File: config.mk
export PLATFORM = asap7
export DESIGN_NAME = uart_rx
export DESIGN_NICKNAME = d
export VERILOG_FILES = /design/src/rtl/uart_pkg.sv /design/src/rtl/uart_rx_edge_bit_cnt.sv /design/src/rtl/uart_rx.sv
export SDC_FILE = /design/constraint.sdc
export NUM_CORES = 1
export LEC_CHECK = 0
export BUFFER_PORTS_ARGS = -buffer_cell BUFx2_ASAP7_75t_R
export CORE_UTILIZATION = 44
export CORNER = BC
export DETAILED_ROUTE_END_ITERATION = 6
export SYNTH_ARGS = -nofsm -noshare
export SYNTH_HDL_FRONTEND = slang
export SYNTH_SLANG_ARGS = --single-unit
File: constraint.sdc
# times in ps, capacitances in fF
create_clock -name CLK -period 644 [get_ports CLK]
set_input_delay 128.8 -clock CLK [delete_from_list [all_inputs] [get_ports CLK]]
set_output_delay 128.8 -clock CLK [all_outputs]
set_load 2 [all_outputs]
File: src/rtl/uart_pkg.sv
// Shared UART definitions: frame state encoding (common to RX and TX),
// parity type constants and the supported oversampling ratios.
package uart_pkg;

    typedef enum logic [2:0] {
        ST_IDLE   = 3'd0,
        ST_START  = 3'd1,
        ST_DATA   = 3'd2,
        ST_PARITY = 3'd3,
        ST_STOP   = 3'd4
    } uart_state_e;

    localparam logic EVEN = 1'b0;
    localparam logic ODD  = 1'b1;

    localparam int PRESC_8  = 8;
    localparam int PRESC_16 = 16;
    localparam int PRESC_32 = 32;

endpackage

File: src/rtl/uart_rx_edge_bit_cnt.sv
// Bit-timing counters for the UART receiver: an edge counter that walks
// 0..P-1 across each bit period and a data bit counter, plus the strobes the
// receiver needs (three majority sample points, vote-use point, end of bit).
module uart_rx_edge_bit_cnt
    import uart_pkg::*;
#(
    parameter  int WIDTH   = 8,
    parameter  int PRESC_W = 6,
    localparam int BCW     = (WIDTH > 1) ? $clog2(WIDTH) : 1
) (
    input  logic               CLK,
    input  logic               RST,
    input  logic               count_en,
    input  logic               bit_en,
    input  logic [PRESC_W-1:0] presc,
    output logic [BCW-1:0]     bit_cnt,
    output logic               smp_early,
    output logic               smp_mid,
    output logic               smp_late,
    output logic               sample_point,
    output logic               bit_done,
    output logic               last_bit
);

    logic [PRESC_W-1:0] edge_cnt;
    logic [PRESC_W-1:0] half;

    assign half = presc >> 1;

    // Strobes decoded from the edge count; the vote is taken around mid-bit
    // and consumed two counts after the middle sample.
    always_comb begin
        smp_early    = (edge_cnt == half - 1'b1);
        smp_mid      = (edge_cnt == half);
        smp_late     = (edge_cnt == half + 1'b1);
        sample_point = (edge_cnt == half + 2'd2);
        bit_done     = (edge_cnt == presc - 1'b1);
        last_bit     = (bit_cnt == BCW'(WIDTH - 1));
    end

    // Edge counter: held at zero while the receiver stays idle, wraps per bit.
    always_ff @(posedge CLK) begin
        if (RST) begin
            edge_cnt <= '0;
        end else if (!count_en || bit_done) begin
            edge_cnt <= '0;
        end else begin
            edge_cnt <= edge_cnt + 1'b1;
        end
    end

    // Data bit counter: only advances during the data phase, cleared otherwise.
    always_ff @(posedge CLK) begin
        if (RST) begin
            bit_cnt <= '0;
        end else if (!bit_en) begin
            bit_cnt <= '0;
        end else if (bit_done) begin
            bit_cnt <= last_bit ? '0 : bit_cnt + 1'b1;
        end
    end

endmodule

File: src/rtl/uart_rx.sv
// UART receive core. Synchronizes the serial line, majority-votes three
// samples around the middle of each bit, assembles an LSB-first word and
// checks start, parity and stop bits. Each frame ends in a single-cycle
// data_valid, par_err and/or stp_err pulse; P_DATA only updates on good frames.
module uart_rx
    import uart_pkg::*;
#(
    parameter int WIDTH   = 8,
    parameter int PRESC_W = 6
) (
    input  logic               CLK,
    input  logic               RST,
    input  logic               RX_IN,
    input  logic               PAR_EN,
    input  logic               PAR_TYP,
    input  logic [PRESC_W-1:0] Prescale,
    output logic [WIDTH-1:0]   P_DATA,
    output logic               data_valid,
    output logic               par_err,
    output logic               stp_err
);

    localparam int BCW = (WIDTH > 1) ? $clog2(WIDTH) : 1;

    function automatic logic maj3(input logic a, input logic b, input logic c);
        maj3 = (a & b) | (a & c) | (b & c);
    endfunction

    function automatic logic exp_parity(input logic typ, input logic [WIDTH-1:0] d);
        exp_parity = ^d;
        case (typ)
            EVEN: exp_parity = ^d;
            ODD:  exp_parity = ~^d;
        endcase
    endfunction

    logic               sync_p0;
    logic               sync_p1;
    logic               rx_s;

    uart_state_e        state_q;
    uart_state_e        state_nx;
    logic               armed_q;
    logic               start_det;
    logic               decide;

    logic               par_en_q;
    logic               par_typ_q;
    logic [PRESC_W-1:0] presc_q;
    logic [PRESC_W-1:0] presc_cfg;

    logic               count_en;
    logic               bit_en;
    logic [BCW-1:0]     bit_cnt;
    logic               smp_early;
    logic               smp_mid;
    logic               smp_late;
    logic               sample_point;
    logic               bit_done;
    logic               last_bit;

    logic               smp_a_q;
    logic               smp_b_q;
    logic               vote_q;
    logic [WIDTH-1:0]   shreg_q;
    logic               par_bit_q;
    logic               stop_bad;
    logic               par_bad;

    assign rx_s = sync_p1;

    // Two-flop synchronizer for the asynchronous line; resets to idle (high).
    always_ff @(posedge CLK) begin
        if (RST) begin
            sync_p0 <= 1'b1;
            sync_p1 <= 1'b1;
        end else begin
            sync_p0 <= RX_IN;
            sync_p1 <= sync_p0;
        end
    end

    // Unsupported ratios fall back to 8 so the bit timer never degenerates.
    always_comb begin
        if ((Prescale == PRESC_W'(PRESC_8)) || (Prescale == PRESC_W'(PRESC_16)) ||
            (Prescale == PRESC_W'(PRESC_32))) begin
            presc_cfg = Prescale;
        end else begin
            presc_cfg = PRESC_W'(PRESC_8);
        end
    end

    // Frame configuration is frozen at the start edge and held for the frame.
    always_ff @(posedge CLK) begin
        if (RST) begin
            par_en_q  <= 1'b0;
            par_typ_q <= EVEN;
            presc_q   <= PRESC_W'(PRESC_8);
        end else if (start_det) begin
            par_en_q  <= PAR_EN;
            par_typ_q <= PAR_TYP;
            presc_q   <= presc_cfg;
        end
    end

    // FSM state register.
    always_ff @(posedge CLK) begin
        if (RST) begin
            state_q <= ST_IDLE;
        end else begin
            state_q <= state_nx;
        end
    end

    // FSM next state; the stop decision returns to IDLE without waiting out the bit.
    always_comb begin
        state_nx  = state_q;
        start_det = 1'b0;
        decide    = 1'b0;
        case (state_q)
            ST_IDLE: begin
                if (armed_q && !rx_s) begin
                    start_det = 1'b1;
                    state_nx  = ST_START;
                end
            end
            ST_START: begin
                if (bit_done) begin
                    state_nx = vote_q ? ST_IDLE : ST_DATA;
                end
            end
            ST_DATA: begin
                if (bit_done && last_bit) begin
                    state_nx = par_en_q ? ST_PARITY : ST_STOP;
                end
            end
            ST_PARITY: begin
                if (bit_done) begin
                    state_nx = ST_STOP;
                end
            end
            ST_STOP: begin
                if (sample_point) begin
                    decide   = 1'b1;
                    state_nx = ST_IDLE;
                end
            end
            default: state_nx = ST_IDLE;
        endcase
    end

    // The detect cycle in IDLE is edge count 0 of the start bit, so the
    // counter runs whenever the next state is not IDLE.
    always_comb begin
        count_en = (state_nx != ST_IDLE);
        bit_en   = (state_q == ST_DATA);
    end

    uart_rx_edge_bit_cnt #(
        .WIDTH   (WIDTH),
        .PRESC_W (PRESC_W)
    ) u_cnt (
        .CLK          (CLK),
        .RST          (RST),
        .count_en     (count_en),
        .bit_en       (bit_en),
        .presc        (presc_q),
        .bit_cnt      (bit_cnt),
        .smp_early    (smp_early),
        .smp_mid      (smp_mid),
        .smp_late     (smp_late),
        .sample_point (sample_point),
        .bit_done     (bit_done),
        .last_bit     (last_bit)
    );

    // A stop error disarms the receiver until the line is seen idle again,
    // so a held-low break reports only once.
    always_ff @(posedge CLK) begin
        if (RST) begin
            armed_q <= 1'b1;
        end else if (decide && stop_bad) begin
            armed_q <= 1'b0;
        end else if (rx_s) begin
            armed_q <= 1'b1;
        end
    end

    // Majority sampler: two early samples held, vote registered on the third.
    always_ff @(posedge CLK) begin
        if (smp_early) begin
            smp_a_q <= rx_s;
        end
        if (smp_mid) begin
            smp_b_q <= rx_s;
        end
        if (smp_late) begin
            vote_q <= maj3(smp_a_q, smp_b_q, rx_s);
        end
    end

    // Word assembly (LSB first) and parity bit capture from the registered vote.
    always_ff @(posedge CLK) begin
        if ((state_q == ST_DATA) && sample_point) begin
            shreg_q[bit_cnt] <= vote_q;
        end
        if ((state_q == ST_PARITY) && sample_point) begin
            par_bit_q <= vote_q;
        end
    end

    // Frame checks evaluated in the stop-bit decision cycle.
    always_comb begin
        stop_bad = ~vote_q;
        par_bad  = par_en_q && (par_bit_q != exp_parity(par_typ_q, shreg_q));
    end

    // Output registers: single-cycle pulses; P_DATA only loads on a clean frame.
    always_ff @(posedge CLK) begin
        if (RST) begin
            P_DATA     <= '0;
            data_valid <= 1'b0;
            par_err    <= 1'b0;
            stp_err    <= 1'b0;
        end else begin
            data_valid <= decide && !stop_bad && !par_bad;
            par_err    <= decide && par_bad;
            stp_err    <= decide && stop_bad;
            if (decide && !stop_bad && !par_bad) begin
                P_DATA <= shreg_q;
            end
        end
    end

endmodule

==> results of run 1 <==
## cell usage in the layout (no fill, tap or decap), drive strengths merged, types with 7 or more instances in the layout
cell type  Yosys  layout
DFFHQN        43      43
INV           27      28
BUF           15      28
NAND2         21      21
AND3          21      21
XNOR2         15      15
AOI21         12      12
AND2          10      10
OA211         10      10
AND4          10      10
NOR2           9       9
OR3            9       9
AOI211         8       8
OR2            7       7
## metal layers
layer  wire [um]  global-route usage [%]  vias to the layer above
M1             -                       -                      899
M5            11                    1.56                        0
M4            32                    2.01                       17
M7             0                       0                        -
M6             0                       0                        0
M2           255                    15.0                     1128
M3           248                    10.0                       57
## path summary, 6_finish.rpt
check | slack, ps | depth (start not counted) | to | start
setup / recovery | 407 | 2 | P_DATA[0] | P_DATA[0]
hold / removal | 32 | 1 | rx_s | sync_p0
setup reg to reg | 410 | 6 | P_DATA[3] | presc_q[4]
hold reg to reg | 32 | 1 | rx_s | sync_p0
## where the power goes
part,leakage (nW),switching [W],total (W),internal (W)
sequential,6.49,0.00000197,0.000103,0.000101
clock,0.582,0.0000340,0.0000597,0.0000257
combinational,17.3,0.00000452,0.00000898,0.00000444
## cell families (layout without fill, tap and decap cells)
kind of cell	after synthesis	in the layout	share of synthesized area, %
compound gates	51	51	19.5
xor+xnor	21	21	9.82
fa+ha+maj	1	1	0.376
buf+inv	42	56	7.18
flops	43	43	35.9
simple gates	98	98	27.2
## through the flow
step                      worst slack, ps  power (W)
after floorplan                       424   0.000114
after global placement                373   0.000116
after detailed placement              371   0.000116
after CTS                             406   0.000173
after global routing                  400   0.000177
final                                 407   0.000172
## cell type report
type	count	share of cell area [%]
Sequential cell	43	33.2
Inverter	27	3.13
Tap cell	64	4.94
Clock buffer	7	1.89
Clock inverter	1	0.193
Timing Repair Buffer	21	4.05
Multi-Input combinational cell	171	52.6
## state kept, by name, indices dropped and copies added (netlist names), 3 cells and up
register and cells:
P_DATA 8, u_cnt.edge_cnt 6, state_q 3, shreg_q 8, presc_q 3, u_cnt.bit_cnt 3
==> flow_summary_export.csv, run 1 <==
group,metric,value,unit
place,io_buffers,21,
timing,max_slew_margin,75.0,%
floorplanning,die_height,10.9,um
pwr,vdd_drop_max,1.37,mV
setup_path,slowest_delay,43,ps
clock_network,clockRootBuffer,"BUFx2",
synth,synth_common_cells,"DFFHQNx1 (43), INVx1 (27), NAND2x1 (21)",
synth,yosysMostFrequentCell,"DFFHQNx1",
timing,setup_tns,0,ps
finish,ff_latch_area,12.5,um^2
finish,fin_cells,334,
setup_path,crit_fanout,2,
synth,netlist.area_leader.share,35.9,%
synth,synth_area,34.9,um^2
grt,grt_max_degree,15,
finish,multiInputGateArea,19.9,um^2
drt,drt_pass1_iterations,3,
drt,vias,2101,
clock_network,cts_tree,"done",
clock_network,cts_buffer_depth,2,
timing,clock_skew,3.40,ps
setup_path,cpMaxStageDelayCell,"DFFHQNx1",
timing,min_period_over_period,36.7,%
clock_network,cts_made_buffers,5,
grt,groute.usage.overall,5.84,%
drt,drt-total-wl,549,um
floorplanning,die-area,119,um^2
clock_network,clkLatencyLatePin,40,ps
setup_path,crit_family,"flip-flops",
floorplanning,core,76.5,um^2
pwr,p_leak,24.4,nW
synth,synth_nets,267,
clock_network,htree_levels,2,
finish,drive_gt1_share,35.6,%
timing,rsz0062_at_grt,"false",
clock_network,clkTransAtPathRegs,30,ps
place,dp_hpwl,422,um
timing,worst_pin_slew,80.0,ps
timing,report.final.hold_viol_count,0,
grt,grt.overflow.total,0,
timing,slew_viol_final,0,
timing,finalCriticalPeriod,237,ps
place,placed_area,37.0,um^2
floorplanning,ioPinCount,22,
synth,ys_ff_latch,43,
setup_path,arrival,108,ps
min_path,hold_class,"flip-flop to flip-flop",
setup_path,cp_num_buf_inv,2,
finish,postLayoutCoreUtil,49.4,%
drt,wl_per_cell,1.64,um
finish,fill_cells,405,
pwr,p_per_area,4550,mW/mm^2
synth,synth.area.top_cells,"DFFHQNx1 (36%), NAND2x1 (5.3%), XNOR2x2 (5.1%), AND3x1 (4.0%), AOI211x1 (4.0%)",
floorplanning,dieWidth,10.9,um
setup_path,cp-end-kind,"output pin",
clock_network,cts_setup_buffers,0,
place,dpl.cell_count,326,
synth,ys.flop_type,"DFFHQNx1",
drt,ant_nets,0,
setup_path,worst-setup-path-type,"flip-flop to output pin",
drt,drc_errors,0,
clock_network,ctsHoldBuffers,0,
floorplanning,rows,32,
synth,synthCells,256,
place,gp_congestion,0.526,
finish,nets,280,
synth,seq_area_frac_synth,35.9,%
synth,ys_async_sr_fraction,0,%
grt,grt_pass1_vias,1920,
synth,synth_top_area_cell,"DFFHQNx1",
clock_network,ctsResizeCount,0,
setup_path,start_kind,"flip-flop",
finish,antenna_cells,0,
floorplanning,initial_core_util,45.6,%
grt,grt_pass1_wl,912,um
synth,synth_cell_types,37,
drt,viasPerCell,6.29,
finish,area_growth,8.19,%
flow_run,maxCapViolations,0,
setup_path,required,515,ps
timing,timing.fmax,4.23,GHz
finish,fin_area,37.8,um^2
drt,drt_iter0_markers,48,
status,status,"completed",
setup_path,crit_chain,"INVx1, BUFx2",
timing,finalSetupViolations,0,
synth,syn_avg_cell_area,0.136,um^2
timing,whs,32.4,ps
synth,ys_warn_count,1,
clock_network,cts_sinks,43,
No activity file was read; power rests on OpenSTA's default activity.
==> run 2: changes to the inputs <==
clock period = 250 ps   (was 644 ps; I/O delays follow)
==> run 2 against run 1 <==
Design area up 1.6%. Highest routed layer unchanged. Utilization increased by 0.78 points. Cell count increased by 2.1%. Count of clock-buffer cells in the layout shrank 1. Global-route usage increased by 0.053 points.
==> flow_summary_export.csv, run 2 (synthesis results as in run 1) <==
group,metric,value,unit
drt,vias,2134,
timing,finalCriticalPeriod,235,ps
min_path,min_path_cells,2,
clock_network,htree_levels,2,
drt,drt_pass1_iterations,3,
setup_path,start_kind,"flip-flop",
setup_path,cp-end-kind,"flip-flop",
clock_network,cts_buffer_depth,2,
timing,finalSetupViolations,0,
setup_path,arrival,265,ps
timing,rsz0062_at_grt,"false",
clock_network,ctsResizeCount,0,
floorplanning,dieWidth,10.9,um
clock_network,cts_setup_buffers,0,
setup_path,cpMaxStageDelayCell,"DFFHQNx1",
clock_network,clockRootBuffer,"BUFx2",
grt,grt.overflow.total,0,
timing,slew_viol_final,0,
floorplanning,die-area,119,um^2
grt,grtUsagem2,14.4,%
timing,min_period_over_period,93.9,%
grt,grt.busiest_layer,"M2",
pwr,vdd_drop_max,3.41,mV
setup_path,r2r-start,"presc_q[4]",
finish,drive_gt1_share,37.2,%
drt,drt_iter0_markers,34,
setup_path,r2r_end,"P_DATA[3]",
place,io_buffers,21,
finish,final_common_cell,"DFFHQNx1",
place,dp_hpwl,433,um
timing,timing.fmax,4.26,GHz
pwr,p_leak,25.3,nW
drt,viasPerCell,6.26,
drt,drc_errors,0,
drt,drt-total-wl,549,um
floorplanning,ioPinCount,22,
finish,top_regs,"P_DATA (8), shreg_q (8), u_cnt.edge_cnt (6)",
pwr,p_per_area,11600,mW/mm^2
place,gp_congestion,0.534,
grt,gr-usage-m3,10.5,%
clock_network,clkTransAtPathRegs,32,ps
min_path,hold_end,"sync_p0",
setup_path,slowest_delay,61,ps
min_path,min_from,"RX_IN",
floorplanning,rows,32,
timing,setup_tns,0,ps
finish,area_growth,9.90,%
finish,layout_common_cells,"DFFHQNx1 (43), INVx1 (27), BUFx2 (26)",
flow_run,maxCapViolations,0,
timing,clock_skew,4.29,ps
min_path,hold_class,"input port to flip-flop",
timing,report.final.hold_viol_count,0,
setup_path,crit_fanout,9,
clock_network,cts_made_buffers,5,
timing,worst_pin_slew,66.8,ps
status,status,"completed",
timing,worst_slack,15.3,ps
setup_path,r2r_slack,15,ps
clock_network,cts_tree,"done",
setup_path,worst-setup-path-type,"flip-flop to flip-flop",
setup_path,required,280,ps
clock_network,clkLatencyLatePin,41,ps
grt,grt_pass1_vias,1963,
finish,antenna_cells,0,
clock_network,ctsHoldBuffers,0,
finish,nets,287,
floorplanning,die_height,10.9,um
floorplanning,initial_core_util,45.6,%
grt,grt_pass1_wl,915,um
timing,max_slew_margin,79.1,%
grt,grt_use_m4,2.14,%
setup_path,crit_chain,"XNOR2x1, OA21x2, AND5x2, AND3x4, OAI21x1, AOI211x1",
clock_network,cts_sinks,43,
setup_path,rr_worst_depth,6,
place,pre_cts_slack,21.0,ps
grt,groute.usage.overall,5.89,%
drt,ant_nets,0,
grt,grt_max_degree,15,
drt,wl_per_cell,1.61,um
floorplanning,core,76.5,um^2
[run 2: changes by cell type in the layout (fill, tap and decap cells not counted), sizes merged]
| cell | previous run | this run |
|---|---|---|
| INV | 28 | 29 |
| BUF | 28 | 34 |
[run 2: worst max-delay path by stage]
stage	end	startpoint	cells past startpoint	slack, ps
6_report	P_DATA[3]	presc_q[4]	6	15
2_1_floorplan	u_cnt.edge_cnt[2]	u_cnt.edge_cnt[5]	6	38
4_1_cts	P_DATA[6]	presc_q[4]	6	17
5_1_grt	P_DATA[3]	presc_q[4]	6	9
3_3_place_gp	u_cnt.edge_cnt[2]	presc_q[5]	6	21
3_5_place_dp	shreg_q[4]	presc_q[4]	6	21
[run 2: layout make-up]
| class | count | area (um^2) |
|---|---|---|
| fill | 401 | 38.2 |
| multi-input combinational | 171 | 19.9 |
| sequential | 43 | 12.5 |
| timing repair buffer | 28 | 2.14 |
| tap | 64 | 1.87 |
| inverter | 27 | 1.18 |
| clock buffer | 6 | 0.598 |
| clock inverter | 2 | 0.175 |
[run 2: per-layer routing]
metal	wire, um	vias to the layer above
M7	0	-
M2	263	1152
M1	-	914
M6	0	0
M5	12	0
M4	26	16
M3	247	52
[run 2: through the flow]
| step | util, % | total power, W | hold slack, ps | instances | area, um^2 |
|---|---|---|---|---|---|
| floorplan | - | 0.000295 | 30.4 | 256 | 34.9 |
| global placement | 49.1 | 0.000301 | 30.6 | 333 | 37.6 |
| detailed placement | 49.1 | 0.000301 | 31.2 | 333 | 37.6 |
| CTS | 50.1 | 0.000448 | 17.8 | 341 | 38.4 |
| global route | 50.1 | 0.000456 | 15.7 | 341 | 38.4 |
| finish | 50.1 | 0.000444 | 19.3 | 341 | 38.4 |
[run 2: critical path: cells and delay by family, from the launching register on]
family	cells	cell delay, ps
compound gates	3	65
xor+xnor	1	25
simple gates	2	67
flops	1	61
[run 2: report_power, final]
group	switching [W]	internal [W]
clock network	0.0000930	0.0000605
logic	0.0000145	0.0000128
registers	0.00000261	0.000261
total	0.000110	0.000334
==> run 3: changes to the inputs <==
CELL_PAD_IN_SITES_DETAIL_PLACEMENT = 1   (was default)
CELL_PAD_IN_SITES_GLOBAL_PLACEMENT = 1   (was default)
CORE_ASPECT_RATIO = 0.8   (was default)
PLACE_DENSITY_LB_ADDON = 0.1   (was default)
==> run 3 against run 2 <==
Non-clock buffer count grew 2. Wire length grew 12%. Utilization shrank 0.54 points. Power grew 0.45%. Clock skew shrank 0.92 ps. Global-route usage grew 0.77 points. Register-to-register slack gained 2 ps. Cell count shrank 1.2%. Largest power group unchanged.
==> flow_summary_export.csv, run 3 (synthesis results as in run 1) <==
group,metric,value,unit
status,status,"completed",
setup_path,rr_worst_depth,6,
place,gp_congestion,0.514,
finish,nets,289,
timing,setup_tns,0,ps
setup_path,worst-setup-path-type,"flip-flop to flip-flop",
finish,fill_cells,505,
timing,clock_skew,3.37,ps
grt,groute.usage.overall,6.67,%
grt,grt_pass1_wl,1000,um
clock_network,clkTransAtPathRegs,30,ps
finish,top_regs,"P_DATA (8), shreg_q (8), u_cnt.edge_cnt (6)",
finish,final_common_cell,"DFFHQNx1",
finish,layout_common_cells,"DFFHQNx1 (43), INVx1 (27), BUFx2 (26)",
setup_path,r2r-start,"presc_q[4]",
pwr,vdd_drop_max,3.24,mV
setup_path,start_kind,"flip-flop",
setup_path,cp-end-kind,"flip-flop",
timing,min_period_over_period,93.2,%
drt,ant_nets,0,
drt,viasPerCell,6.49,
floorplanning,die-area,119,um^2
drt,drc_errors,0,
timing,rsz0062_at_grt,"false",
finish,drive_gt1_share,37.6,%
place,dp_hpwl,476,um
grt,grt.overflow.total,0,
clock_network,htree_levels,2,
setup_path,required,280,ps
floorplanning,initial_core_util,45.1,%
place,pre_cts_slack,17.1,ps
clock_network,clkLatencyLatePin,40,ps
setup_path,cpMaxStageDelayCell,"DFFHQNx1",
timing,report.final.hold_viol_count,0,
setup_path,r2r_slack,17,ps
setup_path,slowest_delay,62,ps
pwr,p_leak,25.6,nW
clock_network,cts_sinks,43,
drt,wl_per_cell,1.82,um
clock_network,cts_tree,"done",
min_path,hold_class,"input port to flip-flop",
grt,grt_max_degree,15,
floorplanning,ioPinCount,22,
floorplanning,rows,29,
timing,worst_pin_slew,78.0,ps
timing,whs,20.2,ps
finish,postLayoutCoreUtil,49.6,%
clock_network,clockRootBuffer,"BUFx2",
floorplanning,core,77.4,um^2
setup_path,crit_family,"simple AND/OR/NAND/NOR gates",
place,io_buffers,21,
timing,worst_slack,17.0,ps
setup_path,crit_chain,"XNOR2x1, OA21x2, AND5x2, AND3x4, OAI21x1, AOI211x1",
flow_run,maxCapViolations,0,
setup_path,cp_num_buf_inv,0,
finish,antenna_cells,0,
setup_path,arrival,263,ps
setup_path,crit_fanout,9,
min_path,hold_end,"sync_p0",
floorplanning,dieWidth,12.0,um
clock_network,cts_buffer_depth,2,
timing,finalCriticalPeriod,233,ps
timing,max_slew_margin,75.6,%
clock_network,ctsHoldBuffers,0,
clock_network,ctsResizeCount,0,
grt,grt_pass1_vias,2055,
drt,drt-total-wl,614,um
drt,drt_iter0_markers,46,
min_path,min_from,"RX_IN",
floorplanning,die_height,9.97,um
clock_network,cts_setup_buffers,0,
drt,drt_pass1_iterations,3,
drt,vias,2186,
timing,timing.fmax,4.29,GHz
finish,area_growth,9.94,%
pwr,p_per_area,11600,mW/mm^2
timing,finalSetupViolations,0,
timing,slew_viol_final,0,
clock_network,cts_made_buffers,5,
min_path,min_path_cells,2,
setup_path,r2r_end,"P_DATA[3]",
run 3: cell types whose count changed in the layout (fill, tap and decap cells not counted), sizes merged:
cell / change
BUF: +3
INV: -1
run 3: worst register-to-register path: stages (launching register included):
cell and delay [ps]:
DFFHQNx1 62, XNOR2x1 26, OA21x2 21, AND5x2 39
AND3x4 29, OAI21x1 29, AOI211x1 16
run 3: metrics by stage:
step,total power [W],instances,cell area (um^2)
after global placement,0.000302,329,37.6
after global routing,0.000458,337,38.4
after CTS,0.000449,337,38.4
after detailed placement,0.000302,329,37.6
final,0.000446,337,38.4
after floorplan,0.000295,256,34.9
run 3: routing by layer:
metal | global-route usage [%] | wire length [um] | vias to the layer above
M1 | - | - | 916
M2 | 18.6 | 321 | 1192
M3 | 10.4 | 248 | 67
M4 | 2.52 | 36 | 11
M5 | 1.48 | 8 | 0
M6 | 0 | 0 | 0
M7 | 0 | 0 | -
run 3: worst max-delay path by stage:
stage	from	endpoint	slack, ps	cells after the start
final	presc_q[4]	P_DATA[3]	17	6
after global routing	presc_q[4]	P_DATA[0]	10	6
after CTS	presc_q[4]	P_DATA[7]	15	6
after detailed placement	presc_q[4]	shreg_q[5]	17	6
after global placement	presc_q[4]	shreg_q[5]	20	6
after floorplan	u_cnt.edge_cnt[5]	u_cnt.edge_cnt[2]	38	6
run 3: power breakdown:
group	total (W)	internal [W]	switching, W
sequential	0.000263	0.000261	0.00000209
combinational	0.0000289	0.0000133	0.0000156
clock	0.000155	0.0000662	0.0000883
run 3: layout make-up:
class                      count  area (um^2)  area share (%)
sequential                    43         12.5            32.7
inverter                      27         1.18            3.08
timing repair buffer          30         2.32            6.04
tap                           58         1.69            4.41
multi-input combinational    171         19.9            51.7
clock buffer                   7        0.714            1.86
clock inverter                 1       0.0729           0.190
